[src/rtl/light_sequencer.sv]
// Safety sequencer between a light controller and the intersection: enforces pattern hold
// time, an all-Stop clearance before any new movement, and screens illegal signal codes.
module light_sequencer #(
    parameter int CLEAR_CYCLES = 4,
    parameter int MIN_HOLD     = 8
) (
    input  logic       clk,
    input  logic       rst,
    input  logic [2:0] reqN,
    input  logic [2:0] reqS,
    input  logic [2:0] reqE,
    input  logic [2:0] reqW,
    output logic [2:0] outN,
    output logic [2:0] outS,
    output logic [2:0] outE,
    output logic [2:0] outW,
    output logic       busy,
    output logic       fault,
    output logic       o_dbg_state
);

    localparam int HW = (MIN_HOLD > 0) ? $clog2(MIN_HOLD + 1) : 1;
    localparam int CW = (CLEAR_CYCLES > 1) ? $clog2(CLEAR_CYCLES) : 1;
    localparam logic [HW-1:0] HOLD_MAX = HW'(MIN_HOLD);
    localparam logic [CW-1:0] CLR_LAST = CW'(CLEAR_CYCLES - 1);

    typedef enum logic {
        ST_STABLE = 1'b0,
        ST_CLEAR  = 1'b1
    } state_t;

    state_t        r_state;
    logic [11:0]   r_out;
    logic [11:0]   r_latch;
    logic [HW-1:0] r_hold;
    logic [CW-1:0] r_clr;
    logic          r_busy;
    logic          r_fault;

    logic [11:0]   w_raw;
    logic [11:0]   w_tgt;
    logic          w_illegal;
    logic          w_safe;

    assign w_raw = {reqN, reqS, reqE, reqW};

    // Codes above Go (101..111) collapse to Stop; a change is safe when every
    // direction that differs is moving to Stop.
    always_comb begin
        w_tgt     = '0;
        w_illegal = 1'b0;
        w_safe    = 1'b1;
        for (int i = 0; i < 4; i++) begin
            if (w_raw[i*3 +: 3] > 3'd4) begin
                w_illegal = 1'b1;
            end else begin
                w_tgt[i*3 +: 3] = w_raw[i*3 +: 3];
            end
        end
        for (int i = 0; i < 4; i++) begin
            if ((w_tgt[i*3 +: 3] != r_out[i*3 +: 3]) && (w_tgt[i*3 +: 3] != 3'd0)) begin
                w_safe = 1'b0;
            end
        end
    end

    always_ff @(posedge clk or posedge rst) begin
        if (rst) begin
            r_state <= ST_STABLE;
            r_out   <= '0;
            r_latch <= '0;
            r_hold  <= '0;
            r_clr   <= '0;
            r_busy  <= 1'b0;
            r_fault <= 1'b0;
        end else begin
            if (w_illegal) begin
                r_fault <= 1'b1;
            end
            case (r_state)
                ST_STABLE: begin
                    if (w_tgt == r_out) begin
                        if (r_hold != HOLD_MAX) begin
                            r_hold <= r_hold + 1'b1;
                        end
                    end else if (w_safe) begin
                        r_out  <= w_tgt;
                        r_hold <= '0;
                    end else if (r_hold == HOLD_MAX) begin
                        r_hold <= '0;
                        if (r_out == '0) begin
                            r_out <= w_tgt;
                        end else begin
                            r_latch <= w_tgt;
                            r_out   <= '0;
                            r_busy  <= 1'b1;
                            r_clr   <= '0;
                            r_state <= ST_CLEAR;
                        end
                    end else begin
                        r_hold <= r_hold + 1'b1;
                    end
                end
                ST_CLEAR: begin
                    // Requests are ignored here; only the latched target leaves clearance.
                    if (r_clr == CLR_LAST) begin
                        r_out   <= r_latch;
                        r_busy  <= 1'b0;
                        r_hold  <= '0;
                        r_clr   <= '0;
                        r_state <= ST_STABLE;
                    end else begin
                        r_clr <= r_clr + 1'b1;
                    end
                end
                default: r_state <= ST_STABLE;
            endcase
        end
    end

    assign outN        = r_out[11:9];
    assign outS        = r_out[8:6];
    assign outE        = r_out[5:3];
    assign outW        = r_out[2:0];
    assign busy        = r_busy;
    assign fault       = r_fault;
    assign o_dbg_state = r_state;

endmodule

[config.mk]
export PLATFORM = asap7
export DESIGN_NAME = light_sequencer
export DESIGN_NICKNAME = d
export VERILOG_FILES = /design/src/rtl/light_sequencer.sv
export SDC_FILE = /design/constraint.sdc
export NUM_CORES = 1
export LEC_CHECK = 0
export ABC_AREA = 1
export BUFFER_PORTS_ARGS = -buffer_cell BUFx2_ASAP7_75t_R
export CAP_MARGIN = 20
export CORE_UTILIZATION = 29
export CORNER = TC
export DETAILED_ROUTE_END_ITERATION = 8
export PLACE_DENSITY = 0.53
export SETUP_SLACK_MARGIN = 15.0
export SYNTH_ARGS = -nofsm -noshare
export SYNTH_HDL_FRONTEND = slang
export SYNTH_SLANG_ARGS = --single-unit
[constraint.sdc]
# times in ps, capacitances in fF
create_clock -name clk -period 770 [get_ports clk]
set_input_delay 77 -clock clk [delete_from_list [all_inputs] [get_ports clk]]
set_output_delay 77 -clock clk [all_outputs]
set_load 3 [all_outputs]
[asap7_excerpts/config.mk]
# Excerpt of asap7/config.mk
# The design's config.mk overrides what is set with ?=.
export DONT_USE_CELLS          = *x1p*_ASAP7* *xp*_ASAP7*
export DONT_USE_CELLS          += SDF* ICG*
export MIN_ROUTING_LAYER       ?= M2
export MIN_CLK_ROUTING_LAYER   ?= M4
export MAX_ROUTING_LAYER       ?= M7
[asap7_excerpts/tech.lef]
# Excerpt of asap7/lef/asap7_tech_1x_201209.lef
LAYER M2
  TYPE ROUTING ;
  DIRECTION HORIZONTAL ;
  WIDTH 0.018 ;
  PITCH 0.045 0.036 ;
END M2
LAYER M3
  TYPE ROUTING ;
  DIRECTION VERTICAL ;
  PITCH 0.036 ;
  WIDTH 0.018 ;
END M3
LAYER M4
  TYPE ROUTING ;
  DIRECTION HORIZONTAL ;
  PITCH 0.048 ;
  WIDTH 0.024 ;
END M4
LAYER M5
  TYPE ROUTING ;
  DIRECTION VERTICAL ;
  PITCH 0.048 ;
  WIDTH 0.024 ;
END M5
LAYER M6
  TYPE ROUTING ;
  DIRECTION HORIZONTAL ;
  PITCH 0.064 ;
  WIDTH 0.032 ;
END M6
LAYER M7
  TYPE ROUTING ;
  DIRECTION VERTICAL ;
  PITCH 0.064 ;
  WIDTH 0.032 ;
  TYPE ROUTING ;
  DIRECTION VERTICAL ;
END M7
# Excerpt of asap7/lef/asap7sc7p5t_28_R_1x_220121a.lef
SITE asap7sc7p5t
  CLASS CORE ;
  SIZE 0.054 BY 0.270 ;
END asap7sc7p5t
[asap7_excerpts/setRC.tcl]
# Excerpt of asap7/setRC.tcl
# kohm/um and fF/um, for estimates until the routed wires are extracted.
set_layer_rc -layer M2 -resistance 4.62311E-02 -capacitance 1.84542E-01
set_layer_rc -layer M3 -resistance 3.63251E-02 -capacitance 1.53955E-01
set_layer_rc -layer M4 -resistance 2.03083E-02 -capacitance 1.89434E-01
set_layer_rc -layer M5 -resistance 1.93005E-02 -capacitance 1.71593E-01
set_layer_rc -layer M6 -resistance 1.18619E-02 -capacitance 1.76146E-01
set_layer_rc -layer M7 -resistance 1.25311E-02 -capacitance 1.47030E-01
set_wire_rc -signal -resistance 3.23151E-02 -capacitance 1.73323E-01
set_wire_rc -clock -resistance 5.13971E-02 -capacitance 1.44549E-01
[asap7_excerpts/cells.lib]
/* An excerpt, not the whole library; the values are those that the flow read. Cells: for some kinds
   of gate, the type with the most instances after synthesis of run 1. Some cells of the worst setup
   path after synthesis of run 1 are included. Some of that path's arcs have their delay table, with
   only the index points near the path's slews and loads. Of an arc's conditions, only those that
   set its delay on the path are kept. The other tables are samples, cut to their first index
   points. Units and nominal conditions, the same in each file, are given once. Everything else is
   left out. */
/* asap7/lib/NLDM/asap7sc7p5t_INVBUF_RVT_TT_nldm_220122.lib.gz */
library (asap7sc7p5t_INVBUF_RVT_TT_nldm_211120) {
  delay_model : table_lookup;
  capacitive_load_unit (1,ff);
  leakage_power_unit : "1pW";
  time_unit : "1ps";
  voltage_unit : "1V";
  input_threshold_pct_fall : 50;
  input_threshold_pct_rise : 50;
  nom_temperature : 25;
  nom_voltage : 0.7;
  output_threshold_pct_fall : 50;
  output_threshold_pct_rise : 50;
  slew_lower_threshold_pct_fall : 10;
  slew_lower_threshold_pct_rise : 10;
  slew_upper_threshold_pct_fall : 90;
  slew_upper_threshold_pct_rise : 90;
  operating_conditions (PVT_0P7V_25C) {
    process : 1;
    temperature : 25;
    voltage : 0.7;
  }
  lu_table_template (delay_template_7x7_x1) {
    variable_1 : input_net_transition;
    variable_2 : total_output_net_capacitance;
  }
  cell (BUFx6f_ASAP7_75t_R) {
    area : 0.1458;
    pin (Y) {
      direction : output;
      function : "A";
      timing () {
        related_pin : "A";
        timing_sense : positive_unate;
        timing_type : combinational;
        cell_rise (delay_template_7x7_x1) {
          index_1 ("5, 10, 20, 40, 80, 160");
          index_2 ("5.76, 11.52");
          values ( \
            "17.1104, 21.3629", \
            "18.8364, 23.095", \
            "22.1322, 26.3731", \
            "27.1907, 31.4782", \
            "34.1041, 38.4662", \
            "43.3018, 47.886" \
          );
        }
      }
    }
    pin (A) {
      direction : input;
      capacitance : 1.20287;
    }
  }
  cell (INVx1_ASAP7_75t_R) {
    area : 0.04374;
    leakage_power () {
      value : 51.1588;
    }
    pin (Y) {
      direction : output;
      function : "!A";
    }
    pin (A) {
      direction : input;
      capacitance : 0.619928;
    }
  }
}
/* asap7/lib/NLDM/asap7sc7p5t_OA_RVT_TT_nldm_211120.lib.gz */
library (asap7sc7p5t_OA_RVT_TT_nldm_211120) {
  lu_table_template (delay_template_7x7_x1) {
    variable_1 : input_net_transition;
    variable_2 : total_output_net_capacitance;
  }
  cell (OAI21x1_ASAP7_75t_R) {
    area : 0.11664;
    leakage_power () {
      value : 140.085;
    }
    pin (Y) {
      direction : output;
      function : "(!A1 * !A2) + (!B)";
      timing () {
        related_pin : "B";
        timing_sense : negative_unate;
        timing_type : combinational;
        when : "(!A1 * A2)";
        cell_rise (delay_template_7x7_x1) {
          index_1 ("5, 10, 20");
          index_2 ("0.72, 1.44, 2.88");
          values ( \
            "5.88369, 7.38164, 10.3578", \
            "7.60253, 9.22537, 12.1412", \
            "10.0604, 12.2765, 15.8883" \
          );
        }
      }
    }
    pin (A1) {
      direction : input;
      capacitance : 1.1124;
    }
    pin (A2) {
      direction : input;
      capacitance : 0.952497;
    }
    pin (B) {
      direction : input;
      capacitance : 1.25069;
    }
  }
}
/* asap7/lib/NLDM/asap7sc7p5t_SEQ_RVT_TT_nldm_220123.lib */
library (asap7sc7p5t_SEQ_RVT_TT_nldm_220123) {
  power_lut_template (passive_power_template_7x1) {
    variable_1 : input_transition_time;
  }
  cell (DFFASRHQNx1_ASAP7_75t_R) {
    area : 0.37908;
    leakage_power () {
      value : 288.555;
    }
    pin (QN) {
      direction : output;
      function : "IQN";
    }
    pin (CLK) {
      direction : input;
      capacitance : 0.462899;
      internal_power () {
        when : "(!D * !RESETN * !SETN * !QN)";
        rise_power (passive_power_template_7x1) {
          index_1 ("5, 10");
          values ( \
            "0.267014, 0.264108" \
          );
        }
      }
    }
    pin (D) {
      direction : input;
      capacitance : 0.561679;
    }
    pin (RESETN) {
      direction : input;
      capacitance : 0.73979;
    }
    pin (SETN) {
      direction : input;
      capacitance : 1.07945;
    }
    ff (IQN,IQNN) {
      clear : "!SETN";
      clocked_on : "CLK";
      next_state : "!D";
      preset : "!RESETN";
    }
  }
}
/* asap7/lib/NLDM/asap7sc7p5t_SIMPLE_RVT_TT_nldm_211120.lib.gz */
library (asap7sc7p5t_SIMPLE_RVT_TT_nldm_211120) {
  lu_table_template (delay_template_7x7_x1) {
    variable_1 : input_net_transition;
    variable_2 : total_output_net_capacitance;
  }
  power_lut_template (power_template_7x7_x1) {
    variable_1 : input_transition_time;
    variable_2 : total_output_net_capacitance;
  }
  cell (NAND2x1_ASAP7_75t_R) {
    area : 0.08748;
    leakage_power () {
      value : 91.2355;
    }
    pin (Y) {
      direction : output;
      function : "(!A) + (!B)";
      timing () {
        related_pin : "B";
        timing_sense : negative_unate;
        timing_type : combinational;
        cell_fall (delay_template_7x7_x1) {
          index_1 ("5, 10, 20, 40");
          index_2 ("0.72, 1.44, 2.88");
          values ( \
            "6.5223, 8.65977, 12.8212", \
            "8.14373, 10.2745, 14.4145", \
            "10.2158, 13.1088, 17.7457", \
            "12.9037, 16.8992, 23.1671" \
          );
        }
      }
      internal_power () {
        related_pin : "B";
        rise_power (power_template_7x7_x1) {
          index_1 ("5, 10, 20");
          index_2 ("0.72, 1.44, 2.88");
          values ( \
            "0.193895, 0.201608, 0.207855", \
            "0.186267, 0.19231, 0.1993", \
            "0.178721, 0.183319, 0.190284" \
          );
        }
      }
    }
    pin (A) {
      direction : input;
      capacitance : 0.990183;
    }
    pin (B) {
      direction : input;
      capacitance : 0.990331;
    }
  }
  cell (NOR2x1_ASAP7_75t_R) {
    area : 0.08748;
    pin (Y) {
      direction : output;
      function : "(!A * !B)";
      timing () {
        related_pin : "A";
        timing_sense : negative_unate;
        timing_type : combinational;
        cell_rise (delay_template_7x7_x1) {
          index_1 ("5, 10, 20");
          index_2 ("0.72, 1.44, 2.88");
          values ( \
            "9.49606, 12.3667, 18.0219", \
            "11.0345, 13.9278, 19.6124", \
            "13.4771, 16.6966, 22.4117" \
          );
        }
      }
    }
    pin (A) {
      direction : input;
      capacitance : 1.00136;
    }
    pin (B) {
      direction : input;
      capacitance : 1.01718;
    }
  }
}
* After elaboration in Yosys (flattened, before gate mapping)
Index checks and enable logic that the tools add are counted.
** Storage, ports and cells
- Logic and storage cells :: 88
- Flip-flop bits (word level) :: 33
- Output and inout port bits :: 15
- Input port bits :: 14
** Cells by class
- Add/sub/neg operators :: 2
- Equality and inequality tests :: 15
- Reductions and logical operators :: 14
- Order comparisons :: 4
- Mux-type cells :: 42
- Bitwise gates (word level) :: 4
** Operators with widths (count)
- $mux W12 :: 5
- $pmux W12 S2 :: 1
- $mux W4 :: 5
- $mux W1 :: 18
- $eq A12 B12 Y1 :: 1
- $gt A3 B3 Y1 const B :: 4
- $logic_not A12 Y1 :: 1
- $mux W3 :: 4
- $ne A3 B3 Y1 :: 4
- $reduce_bool A3 Y1 :: 4
- $mux W2 :: 5
- $reduce_and A5 Y1 :: 2
- $ne A2 B2 Y1 const B :: 4
- $pmux W4 S2 :: 1
- $ne A3 B3 Y1 const B :: 2
- $add A4 B1 Y4 const B :: 1
- $eq A4 B4 Y1 const B :: 1
- $logic_and A1 B1 Y1 :: 4
- $ne A4 B4 Y1 const B :: 1
- $not A1 Y1 :: 4
- $pmux W1 S2 :: 2
- $pmux W2 S2 :: 1
- $reduce_and A4 Y1 :: 1
- $reduce_and A3 Y1 :: 1
- other kinds (4) :: 4

* Depth between registers and ports, before layout
Gate-level depths: netlist of run 1.
- Depth after elaboration :: 11
- Mapped depth :: 13
- Mapped depth without buffers :: 11

* Least setup slack after synthesis of run 1
Ideal clock, no wire load.
- Kind :: input to register
- Start :: input reqW[1]
- End :: register r_latch[0]
- Setup slack :: 435.6 ps
- Setup time :: 24.7 ps
- Data required time :: 745.3 ps
- Stages :: 11
- Arrival time :: 309.7 ps
- Path buffers :: 2
- Cells stage by stage :: BUFx6f NOR2x2 AO21x1 NAND2x1 AOI21x1 NOR2x1 AOI21x1 NAND3x2 BUFx6f NAND2x1 OAI21x1
** Between the ends
- Word-level cells in the longest chain between the ends :: 10
- Elaborated cells between the ends (all ways) :: 13
- Classes of those cells :: 1 x order compare; 2 x eq/ne; 5 x mux; 2 x bitwise; 3 x reduce/logical
** RTL lines
- start, declared :: RTL line 12 : input logic [2:0] reqW,
- $gt A3 B3 Y1 :: RTL line 54 : if (w_raw[i*3 +: 3] > 3'd4) begin
- $mux W3 (*) :: RTL line 54
- $ne A3 B3 Y1 or $reduce_bool A3 Y1 (tied branches) :: RTL line 61 : if ((w_tgt[i*3 +: 3] != r_out[i*3 +: 3]) && (w_tgt[i*3 +: 3] != 3'd0)) begin
- $logic_and A1 B1 Y1 :: RTL line 61
- $mux W1 (4 in series) :: RTL line 61
- $not A1 Y1 (no source line)
- $reduce_and A5 Y1 (no source line)
- end signal, assigned :: RTL line 94 : r_latch <= w_tgt;
- end, declared :: RTL line 34 : logic [11:0] r_latch;
Every way passes the cells marked *; elsewhere a longest branch is shown, timed or not.
A chain may end at the register's enable or synchronous reset.

* Worst setup path in the final report of run 1
- Start :: register r_out[5]
- End :: register r_latch[6]
** Between the ends
- Word-level cells in the longest chain between the ends :: 7
- Elaborated cells between the ends (all ways) :: 11
- Classes of those cells :: 2 x eq/ne; 3 x mux; 3 x bitwise; 3 x reduce/logical
** RTL lines
- start, declared :: RTL line 33 : logic [11:0] r_out;
- start signal, assigned :: RTL line 87 : r_out <= w_tgt;
- start signal, assigned :: RTL line 92 : r_out <= w_tgt;
- start signal, assigned :: RTL line 107 : r_out <= r_latch;
- $ne A3 B3 Y1 :: RTL line 61
- $logic_and A1 B1 Y1 :: RTL line 61
- $mux W1 (3 in series) :: RTL line 61
- $not A1 Y1 (no source line)
- $reduce_and A5 Y1 (no source line) (*)
Marked as above.

* Use of the excerpt's cells after synthesis of run 1
** Cells by type
- NAND2x1 :: count 102, total area 8.923 µm²
- OAI21x1 :: count 44, total area 5.132 µm²
- INVx1 :: count 38, total area 1.662 µm²
- DFFASRHQNx1 :: count 33, total area 12.510 µm²
- NOR2x1 :: count 20, total area 1.750 µm²
- BUFx6f :: count 5, total area 0.729 µm²
- types not in the excerpt (19) :: count 122, total area 13.924 µm²
- total :: count 364, total area 44.629 µm²

* Cell delays on the worst setup path before layout of run 1
Ideal clock, no wire load.
** Start of the path
- Kind :: input to register
- Input arrival :: 77.0 ps
** Arcs
- BUFx6f :: arc A->Y, edge in and out rise->rise, slew at the input 0.0 ps, fanout 5, load capacitance 6.46 fF, cell delay 15.9 ps, arrival at the output 92.9 ps
- NOR2x2 :: arc A->Y, edge in and out rise->fall, slew at the input 13.8 ps, fanout 7, load capacitance 6.14 fF, cell delay 19.7 ps, arrival at the output 112.6 ps
- AO21x1 :: arc A1->Y, edge in and out fall->fall, slew at the input 26.7 ps, fanout 1, load capacitance 0.99 fF, cell delay 27.4 ps, arrival at the output 140.0 ps
- NAND2x1 :: arc B->Y, edge in and out fall->rise, slew at the input 11.9 ps, fanout 2, load capacitance 2.09 fF, cell delay 16.5 ps, arrival at the output 156.5 ps
- AOI21x1 :: arc A1->Y, edge in and out rise->fall, slew at the input 26.1 ps, fanout 1, load capacitance 1.00 fF, cell delay 14.5 ps, arrival at the output 171.0 ps
- NOR2x1 :: arc A->Y, edge in and out fall->rise, slew at the input 16.0 ps, fanout 2, load capacitance 2.09 fF, cell delay 18.2 ps, arrival at the output 189.2 ps
- AOI21x1 :: arc A1->Y, edge in and out rise->fall, slew at the input 23.8 ps, fanout 5, load capacitance 6.13 fF, cell delay 29.7 ps, arrival at the output 218.9 ps
- NAND3x2 :: arc A->Y, edge in and out fall->rise, slew at the input 44.0 ps, fanout 8, load capacitance 8.34 fF, cell delay 38.2 ps, arrival at the output 257.1 ps
- BUFx6f :: arc A->Y, edge in and out rise->rise, slew at the input 51.7 ps, fanout 10, load capacitance 9.74 fF, cell delay 32.2 ps, arrival at the output 289.2 ps
- NAND2x1 :: arc B->Y, edge in and out rise->fall, slew at the input 19.6 ps, fanout 1, load capacitance 1.25 fF, cell delay 12.3 ps, arrival at the output 301.5 ps
- OAI21x1 :: arc B->Y, edge in and out fall->rise, slew at the input 14.1 ps, fanout 1, load capacitance 0.56 fF, cell delay 8.2 ps, arrival at the output 309.7 ps
** End of the path
- Arrival time :: 309.7 ps
- Data required time :: 745.3 ps
- Setup slack :: 435.6 ps

==> results_dict.tcl, run 1 <==
set metrics [dict create \
    maxSlewHeadroom 0.4880 \
    power_leakage_nw 35.01 \
    nFillCells 764 \
    crit_family "simple AND/OR/NAND/NOR gates" \
    endpoint "r_latch[6]$_DFFE_PP0P_" \
    synth.avg_cell_area_um2 0.1226 \
    h-tree-depth 2 \
    grt_pass1_wl_mm 1.418 \
    core_area_um2 150.2 \
    ctsHoldBuffers 0 \
    dr_wl_m3_um 444 \
    ant_nets 0 \
    path_cells "INVx2, AO21x1, NAND2x1, AOI21x1, NOR2x1, AOI21x1, BUFx10, NAND3x2, NAND2x1, OAI21x1" \
    cts_made_buffers 5 \
    ys_ff_latch 33 \
    setup_violations 0 \
    synthCells 364 \
    drv_slew 0 \
    wl_um 884 \
    critPathMaxStageDelay_ps 80 \
    clkSlewWorstSetupHoldPaths_ps 25 \
    r2r-end "r_latch[6]$_DFFE_PP0P_" \
    route.m4.wl_um 44 \
    cts-root-buf "BUFx4" \
    cts_buffer_depth 2 \
    status "finished, final reports clean" \
    rr_worst_depth 10 \
    routedWlPerCell_um 1.733 \
    dr.pass1.iters 2 \
    yosys_warnings 1 \
    grt_pass1_vias 2871 \
    grt_usage 0.05345 \
    required_ps 806 \
    tightest_slew_ps 163.9 \
    ir_drop_uv 982.1 \
    cts_setup_buffers 0 \
    synthesis.area_um2 44.63 \
    path_class "reg2reg" \
    drcViolationCount 0 \
    synth_cell_types 25 \
    cp_num_cells 10 \
    dp_hpwl_um 680.1 \
    fin_nets 433 \
    viasPerCell 5.937 \
    die-area_um2 207.5 \
    worstPathMaxFanout 26 \
    fin_tns_setup_ps 0 \
    crit_slowest_cell "DFFASRHQNx1" \
    cts_sinks 33 \
    multi_input_area_um2 27.70 \
    clock_skew_ps 4.746 \
    min_period_over_period 0.5095 \
    finalHoldViolCount 0 \
    startpoint_type "register" \
    drt-m2-wl_um 370 \
    overflow 0 \
    ys_seq_area_frac 0.2803 \
    grt_max_degree 34 \
    register_area_um2 12.51 \
    hold_class "in2async" \
    rsz0062_at_grt "no" \
    ioPinCount 29 \
    startpoint "r_out[5]$_DFFE_PP0P_" \
    max_freq_mhz 2549 \
    num_rows 45 \
    cts_resized 0 \
    r2r_setup_slack_ps 378 \
    gp_congestion 0.5161 \
    holdWs_ps 54.85 \
    cts_tree "done" \
    min_period_ps 392.3 \
    fp.dieH_um 14.41 \
    drt_iter0_drc 13 \
    powerDensity_nw_per_um2 6010 \
    cp.arrival_ps 428 \
    diodes 0 \
    start_util 0.2970 \
    area_delta_synth_final_pct 13.04 \
    layout-drive-gt1-share 0.2119 \
    clock_latency_ps 57 \
    end_kind "register" \
    r2r_start "r_out[5]$_DFFE_PP0P_" \
    vias 3028 \
    io_buffers 28 \
    die-width_um 14.41 \
    path_buf_inv 2 \
    drv_cap 0 \
]
-- registers in the layout, indices dropped and copies added (netlist names) --
register and count:
r_out 12, o_dbg_state 1, r_clr 2, fault 1
r_latch 12, r_hold 4, busy 1
-- worst register-to-register path: cells and delay by family, from the launching register on --
| kind | cells | stage delay (ps) |
|---|---|---|
| DFF | 1 | 80 |
| buffers and inverters | 2 | 60 |
| and+or+nand+nor | 4 | 142 |
| AOI/OAI and AO/OA | 4 | 88 |
-- Yosys cell counts --
cell           n  area [um2]
NAND2x2       10       1.458
TIEHIx1        1     0.04374
AND4x1         3      0.3062
OR5x1          1      0.1166
AO21x1        13       1.137
BUFx6f         5      0.7290
OR3x1          9      0.7873
INVx1         38       1.662
AND2x2         5      0.4374
DFFASRHQNx1   33       12.51
BUFx4f         3      0.3499
BUFx3          3      0.2624
NAND3x1       20       3.208
NOR2x2         5      0.7290
INVx2         16      0.9331
NAND2x1      102       8.923
OAI21x1       44       5.132
INVx3          2      0.1458
AOI21x1        9       1.050
AND3x1         4      0.3499
XOR2x2        11       1.764
NAND3x2        1      0.2916
BUFx2          4      0.2916
AO22x1         2      0.2624
NOR2x1        20       1.750
-- how the worst min path moves through the flow --
stage,start,depth (start not counted),slack [ps],to
finish,rst,3,55,r_out[3]$_DFFE_PP0P_
detailed placement,busy$_DFFE_PP0P_,1,59,busy$_DFFE_PP0P_
global placement,busy$_DFFE_PP0P_,1,59,busy$_DFFE_PP0P_
CTS,rst,3,54,r_out[0]$_DFFE_PP0P_
floorplan,busy$_DFFE_PP0P_,1,55,busy$_DFFE_PP0P_
global route,reqE[0],3,56,r_latch[3]$_DFFE_PP0P_
-- cell families after synthesis --
family / after synthesis / synth area share
simple gates: 180 / 0.4113
buf+inv: 71 / 0.09801
compound gates: 68 / 0.1699
flops: 33 / 0.2803
xor+xnor: 11 / 0.03953
other cells: 1 / 0.0009801
-- power breakdown --
part,internal [mW],switching (mW)
Sequential,0.0612,0.0164
Combinational,0.0652,0.118
Clock,0.0232,0.0194
-- layout by cell type (no fill, tap or decap), types with 4 or more instances in the layout --
cell	Yosys	final
OAI21x1	44	44
BUFx4	0	5
NAND3x1	20	20
AND2x2	5	5
NAND2x1	102	102
INVx1	38	38
NOR2x2	5	5
XOR2x2	11	11
BUFx2	4	28
NOR2x1	20	20
AO21x1	13	13
AOI21x1	9	9
AND3x1	4	4
OR3x1	9	9
DFFASRHQNx1	33	33
INVx2	16	16
TIEHIx1	1	33
NAND2x2	10	10
-- per-layer routing --
layer | part of all wire | vias up | track usage
M1 | - | 1208 | -
M3 | 0.50 | 83 | 0.1112
M7 | 0 | - | 0
M2 | 0.42 | 1715 | 0.1188
M6 | 0 | 0 | 0
M5 | 0.027 | 0 | 0.01421
M4 | 0.050 | 22 | 0.01421
-- area by class of cell --
class                      count  area share
inverter                      56     0.05434
clock inverter                 1    0.001734
timing repair buffer          31     0.04798
tie                           33     0.02861
tap                           90     0.05202
clock buffer                   7     0.01821
sequential                    33      0.2480
multi-input combinational    259      0.5491
-- metrics by stage --
step	worst slack, ps	util	cells	power, mW	cell area, um2
2_1_floorplan	435.6	-	396	0.2375	46.03
3_3_place_gp	298.3	0.3277	501	0.2561	49.24
3_5_place_dp	293.2	0.3277	501	0.2575	49.24
4_1_cts	333.0	0.3344	509	0.2999	50.24
5_1_grt	362.6	0.3358	510	0.3172	50.45
6_report	377.7	0.3358	510	0.3032	50.45
Power figures use the tool's default switching activity.
==> inputs of run 2 (changes only) <==
--- a/config.mk
+++ b/config.mk
@@ -5,13 +5,13 @@
 export SDC_FILE = /design/constraint.sdc
 export NUM_CORES = 1
 export LEC_CHECK = 0
-export ABC_AREA = 1
+export ABC_AREA = 0
 export BUFFER_PORTS_ARGS = -buffer_cell BUFx2_ASAP7_75t_R
 export CAP_MARGIN = 20
 export CORE_UTILIZATION = 29
 export CORNER = TC
 export DETAILED_ROUTE_END_ITERATION = 8
-export PLACE_DENSITY = 0.53
+export PLACE_DENSITY = 0.55
 export SETUP_SLACK_MARGIN = 15.0
 export SYNTH_ARGS = -nofsm -noshare
 export SYNTH_HDL_FRONTEND = slang
==> constraint.sdc (replaced) <==
# times in ps, capacitances in fF
create_clock -name clk -period 350 [get_ports clk]
set_input_delay 35 -clock clk [delete_from_list [all_inputs] [get_ports clk]]
set_output_delay 35 -clock clk [all_outputs]
set_load 3 [all_outputs]
==> run 2 against run 1 <==
Effect of this change:
- clock skew is 1.0 ps lower
- combinational power is 86% higher
- critical endpoint is now r_clr[1]$_DFFE_PP0P_
- design area is 18% lower
- largest cell class unchanged
- via count is 13% lower
- worst hold slack worse by 49 ps
- setup slack worse by 370 ps
- non-clock buffer count is 19 higher
- first-iteration DRC count grew to 3.7 times the previous value
- register-to-register slack worse by 370 ps
- routed wire length is 13% lower
- critical path type unchanged
==> results_dict.tcl, run 2 <==
set metrics [dict create \
    status "finished, final reports clean" \
    power_uw 627.8 \
    holdWs_ps 5.464 \
    final_cell_mix "INVx1, DFFASRHQNx1, TIEHIx1, BUFx2, BUFx3" \
    maxSlewHeadroom 0.6036 \
    diodes 0 \
    cts_sinks 33 \
    min_period_ps 337.5 \
    start_util 0.2950 \
    path_class "reg2reg" \
    gp_congestion 0.5489 \
    yosys_warnings 1 \
    fin_nets 338 \
    die-area_um2 166.9 \
    cts-root-buf "BUFx4" \
    viasPerCell 6.541 \
    num_rows 40 \
    finalHoldViolCount 0 \
    path_buf_inv 0 \
    fin_tns_setup_ps 0 \
    overflow 0 \
    synth_top_cells_by_count "INVx1, DFFASRHQNx1, AND4x1" \
    io_buffers 28 \
    tightest_slew_ps 126.8 \
    clock_skew_ps 3.732 \
    drv_slew 0 \
    p_clk_frac 0.126 \
    ant_nets 0 \
    synth.most_common_cell "INVx1" \
    crit_family "simple AND/OR/NAND/NOR gates" \
    netSwitchingFraction 0.4194 \
    drv_cap 0 \
    crit_slowest_cell "DFFASRHQNx1" \
    ys_seq_area_frac 0.3617 \
    powerDensity_nw_per_um2 15220 \
    synthesis.area_um2 34.58 \
    ys_ff_latch 33 \
    h-tree-depth 2 \
    grt_usage 0.05742 \
    rsz0062_at_grt "yes" \
    min_period_over_period 0.9643 \
    wl_um 770 \
    cts_tree "done" \
    startpoint_type "register" \
    hold_class "in2async" \
    comb_power_share 0.543 \
    fin_cells 405 \
    fin_ws_ps 12.50 \
    drt_iter0_drc 48 \
    grt_pass1_vias 2463 \
    power_leakage_nw 28.81 \
    p_seq_frac 0.332 \
    setup_violations 0 \
    synth.avg_cell_area_um2 0.1356 \
    max_freq_mhz 2963 \
    dr.pass1.iters 3 \
    ys.flop_type "DFFASRHQNx1" \
    core_area_um2 117.2 \
    crit_top_cell "OA31x2" \
    layout-drive-gt1-share 0.3262 \
    netlist_top_cells_area "DFFASRHQNx1, OAI22x1, INVx1" \
    fp.dieH_um 12.92 \
    cp.arrival_ps 375 \
    synthCells 255 \
    critPathMaxStageDelay_ps 79 \
    area_delta_synth_final_pct 19.31 \
    final_common_cell "INVx1" \
    synth_top_area_frac 0.3617 \
    route.m4.wl_um 55 \
    p_sw_uw 263.3 \
    grt_pass1_wl_mm 1.224 \
    synthArstFlopShare 1.000 \
    drcViolationCount 0 \
    end_kind "register" \
    drt-m2-wl_um 316 \
    grt_max_degree 35 \
    ioPinCount 29 \
    routedWlPerCell_um 1.901 \
    synth_top_area_cell "DFFASRHQNx1" \
    internal-power_uw 364.5 \
    cts_buffer_depth 2 \
    place_inst 396 \
    dr_wl_m3_um 380 \
    clkSlewWorstSetupHoldPaths_ps 22 \
    dp_slack_ps 11.91 \
    clock_latency_ps 56 \
    die-width_um 12.92 \
    worstPathMaxFanout 13 \
    path_cells "XNOR2x1, OR4x1, AO32x1, OA31x2, OA31x2, NAND2x2, AND3x1" \
    ir_drop_uv 3593 \
    dp_hpwl_um 565.2 \
    top_regs "r_latch x12, r_out x12, r_hold x4" \
    synth_cell_types 38 \
    required_ps 387 \
    cts_made_buffers 5 \
    vias 2649 \
]
[run 2: cell types whose count changed after synthesis, sizes merged, moves of 12 or more]
cell | before | now
NOR2 | 25 | 8
NAND2 | 112 | 5
INV | 56 | 44
OAI22 | 0 | 13
OAI21 | 44 | 3
AND4 | 3 | 17
NAND3 | 21 | 0
[run 2: path summary, 6_finish.rpt]
check / from / endpoint / slack [ps] / cells after the start
setup reg to reg: r_out[6]$_DFFE_PP0P_ / r_clr[1]$_DFFE_PP0P_ / 13 / 7
hold / removal: rst / r_latch[3]$_DFFE_PP0P_ / 5 / 2
min in group clk: reqE[0] / r_latch[3]$_DFFE_PP0P_ / 23 / 3
hold reg to reg: busy$_DFFE_PP0P_ / busy$_DFFE_PP0P_ / 68 / 2
max in group asynchronous: rst / r_latch[10]$_DFFE_PP0P_ / 252 / 3
setup / recovery: r_out[6]$_DFFE_PP0P_ / r_clr[1]$_DFFE_PP0P_ / 13 / 7
[run 2: cell type report]
| type | instances | area, um2 |
|---|---|---|
| Clock buffer | 6 | 0.6853 |
| Tap cell | 80 | 2.333 |
| Timing Repair Buffer | 50 | 4.112 |
| Sequential cell | 33 | 12.51 |
| Clock inverter | 2 | 0.1604 |
| Fill cell | 604 | 75.96 |
| Multi-Input combinational cell | 157 | 18.02 |
| Tie cell | 33 | 1.443 |
| Inverter | 44 | 1.997 |
[run 2: cell families after synthesis]
family / after synthesis / share of synthesized area
AOI/OAI and AO/OA: 72 / 0.2614
xor gates and xnor gates: 11 / 0.05270
and+or+nand+nor: 74 / 0.2070
other: 1 / 0.001265
buffers and inverters: 64 / 0.1159
DFF: 33 / 0.3617
[run 2: per-layer routing]
layer	vias up	GRT usage	part of all wire
M7	-	0	0
M6	0	0	0
M5	0	0.01441	0.023
M4	16	0.01467	0.071
M3	129	0.1136	0.49
M2	1503	0.1376	0.41
M1	1001	-	-
[run 2: what timing repair did]
item,4_1_cts,5_1_grt
setup endpoints to repair,9,21
resized for setup,0,1
pin swaps,2,2
hold buffers,0,0
setup buffers,1,0
[run 2: metrics by stage]
| stage | utilization | area [um2] |
|---|---|---|
| finish | 0.3520 | 41.26 |
| floorplan | - | 36.00 |
| detailed placement | 0.3438 | 40.30 |
| global route | 0.3520 | 41.26 |
| global placement | 0.3438 | 40.30 |
| CTS | 0.3517 | 41.23 |
[run 2: power by group through the flow]
| stage | Clock, mW | Combinational, mW | Sequential [mW] |
|---|---|---|---|
| 2_1_floorplan | 0 | 0.273 | 0.204 |
| 3_3_place_gp | 0 | 0.337 | 0.211 |
| 3_5_place_dp | 0 | 0.339 | 0.212 |
| 4_1_cts | 0.0800 | 0.342 | 0.209 |
| 5_1_grt | 0.0835 | 0.357 | 0.213 |
| 6_report | 0.0788 | 0.341 | 0.208 |
==> inputs of run 3 (changes only) <==
--- a/config.mk
+++ b/config.mk
@@ -8,6 +8,7 @@
 export ABC_AREA = 0
 export BUFFER_PORTS_ARGS = -buffer_cell BUFx2_ASAP7_75t_R
 export CAP_MARGIN = 20
+export CORE_MARGIN = 1.5
 export CORE_UTILIZATION = 29
 export CORNER = TC
 export DETAILED_ROUTE_END_ITERATION = 8
==> run 3 against run 2 <==
Effect of this change:
- setup slack gained 3.8 ps
- count of clock-buffer cells in the layout is 2 higher
- largest power group unchanged
- first-iteration DRC count up 77%
- fmax is 1.1% higher
- core utilization increased by 0.78 points
- global-route usage fell by 0.99 points
- routed wire length up 3.9%
- combinational power up 4%
- design area rose by 2.7%
- die area grew 16%
- worst hold slack better by 8.9 ps
==> results_dict.tcl, run 3 (synthesized netlist as in run 2, its figures left out) <==
set metrics [dict create \
    gp_congestion 0.5631 \
    tightest_slew_ps 105.8 \
    r2r_setup_slack_ps 16 \
    ioPinCount 29 \
    path_buf_inv 1 \
    die-area_um2 193.8 \
    dr.pass1.iters 3 \
    crit_slowest_cell "DFFASRHQNx1" \
    startpoint_type "register" \
    grt_pass1_wl_mm 1.203 \
    finalHoldViolCount 0 \
    drt_iter0_drc 85 \
    fin_nets 345 \
    cts_tree "done" \
    area_delta_synth_final_pct 22.55 \
    dp_hpwl_um 573.8 \
    powerDensity_nw_per_um2 15550 \
    setup_violations 0 \
    final_common_cell "INVx1" \
    ir_drop_uv 3850 \
    register_area_um2 12.51 \
    worstPathMaxFanout 8 \
    drv_slew 0 \
    viasPerCell 6.600 \
    crit_family "compound AO/OA/AOI/OAI gates" \
    ant_nets 0 \
    cts_sinks 33 \
    crit_top_cell "OA31x2" \
    fp.dieH_um 13.92 \
    end_kind "register" \
    cp.arrival_ps 372 \
    top_regs "r_latch x12, r_out x12, r_hold x4" \
    routedWlPerCell_um 1.942 \
    grt_pass1_vias 2371 \
    holdWs_ps 14.39 \
    core_area_um2 117.8 \
    drcViolationCount 0 \
    layout-drive-gt1-share 0.3464 \
    nFillCells 586 \
    final_cell_mix "INVx1, DFFASRHQNx1, TIEHIx1, BUFx2, BUFx3" \
    cts_made_buffers 5 \
    io_buffers 28 \
    cts_buffer_depth 2 \
    die-width_um 13.92 \
    multi_input_area_um2 18.20 \
    dpl-instance-area_um2 40.36 \
    start_util 0.2936 \
    status "finished, final reports clean" \
    diodes 0 \
    path_cells "XOR2x2, AO33x2, AOI21x1, OA31x2, OA31x2, BUFx6f, AND4x1, AO21x2" \
    required_ps 388 \
    final_core_util 0.3598 \
    clock_latency_ps 55 \
    clock_skew_ps 3.637 \
    h-tree-depth 2 \
    overflow 0 \
    grt_max_degree 35 \
    num_rows 40 \
    min_period_ps 333.7 \
    maxSlewHeadroom 0.6695 \
    power_leakage_nw 30.79 \
    wl_um 800 \
    cts-root-buf "BUFx4" \
    min_period_over_period 0.9535 \
    max_freq_mhz 2996 \
    vias 2719 \
    grt_usage 0.04751 \
    fin_tns_setup_ps 0 \
    path_class "reg2reg" \
    rsz0062_at_grt "yes" \
    hold_class "in2async" \
    drv_cap 0 \
    final_cell_area_um2 42.38 \
    clkSlewWorstSetupHoldPaths_ps 20 \
    ctsHoldBuffers 0 \
    critPathMaxStageDelay_ps 65 \
]
run 3: per-stage QoR:
stage                     power, mW  instances  setup WS [ps]
after floorplan              0.4775        287          15.01
after global placement       0.5514        396          17.16
after detailed placement     0.5524        396          12.41
after CTS                    0.6488        405          14.50
after global routing         0.6849        412          8.161
final                        0.6589        412          16.27
run 3: worst reg2reg max path, stage delays in order, from the launching register on:
cell	delay (ps)
DFFASRHQNx1	65
XOR2x2	35
AO33x2	39
AOI21x1	23
OA31x2	35
OA31x2	43
BUFx6f	28
AND4x1	32
AO21x2	18
run 3: metal layers:
layer | up-vias | routed length [um] | share of wire | global-route usage
M1 | 1016 | - | - | -
M2 | 1539 | 330 | 0.41 | 0.1155
M3 | 143 | 391 | 0.49 | 0.08964
M4 | 21 | 63 | 0.079 | 0.01585
M5 | 0 | 14 | 0.018 | 0.01085
M6 | 0 | 0 | 0 | 0
M7 | - | 0 | 0 | 0
run 3: final timing paths:
kind | start | endpoint | cells past startpoint
setup / recovery | r_out[4]$_DFFE_PP0P_ | r_latch[9]$_DFFE_PP0P_ | 8
setup reg to reg | r_out[4]$_DFFE_PP0P_ | r_latch[9]$_DFFE_PP0P_ | 8
hold / removal | rst | r_latch[3]$_DFFE_PP0P_ | 3
hold reg to reg | busy$_DFFE_PP0P_ | busy$_DFFE_PP0P_ | 2
min in group clk | reqN[2] | r_latch[11]$_DFFE_PP0P_ | 3
max in group asynchronous | rst | r_out[8]$_DFFE_PP0P_ | 3
run 3: cell type report:
class	instances	share of cell area
flip-flops and latches	33	0.2951
inverters	44	0.04713
well taps	80	0.05504
clock buffers	8	0.02511
tie cells	33	0.03406
repair buffers	56	0.1142
multi-input cells	158	0.4293
run 3: power by group:
group / total, mW / leakage [nW] / switching [mW] / internal (mW)
registers: 0.208 / 5.21 / 0.0433 / 0.165
logic: 0.356 / 24.2 / 0.183 / 0.172
clock network: 0.0949 / 1.38 / 0.0383 / 0.0567
run 3: what timing repair did:
item | 4_1_cts | 5_1_grt
setup buffers | 1 | 5
resized for setup | 0 | 9
pin swaps | 0 | 18
setup endpoints to repair | 11 | 14
cloned | 0 | 2
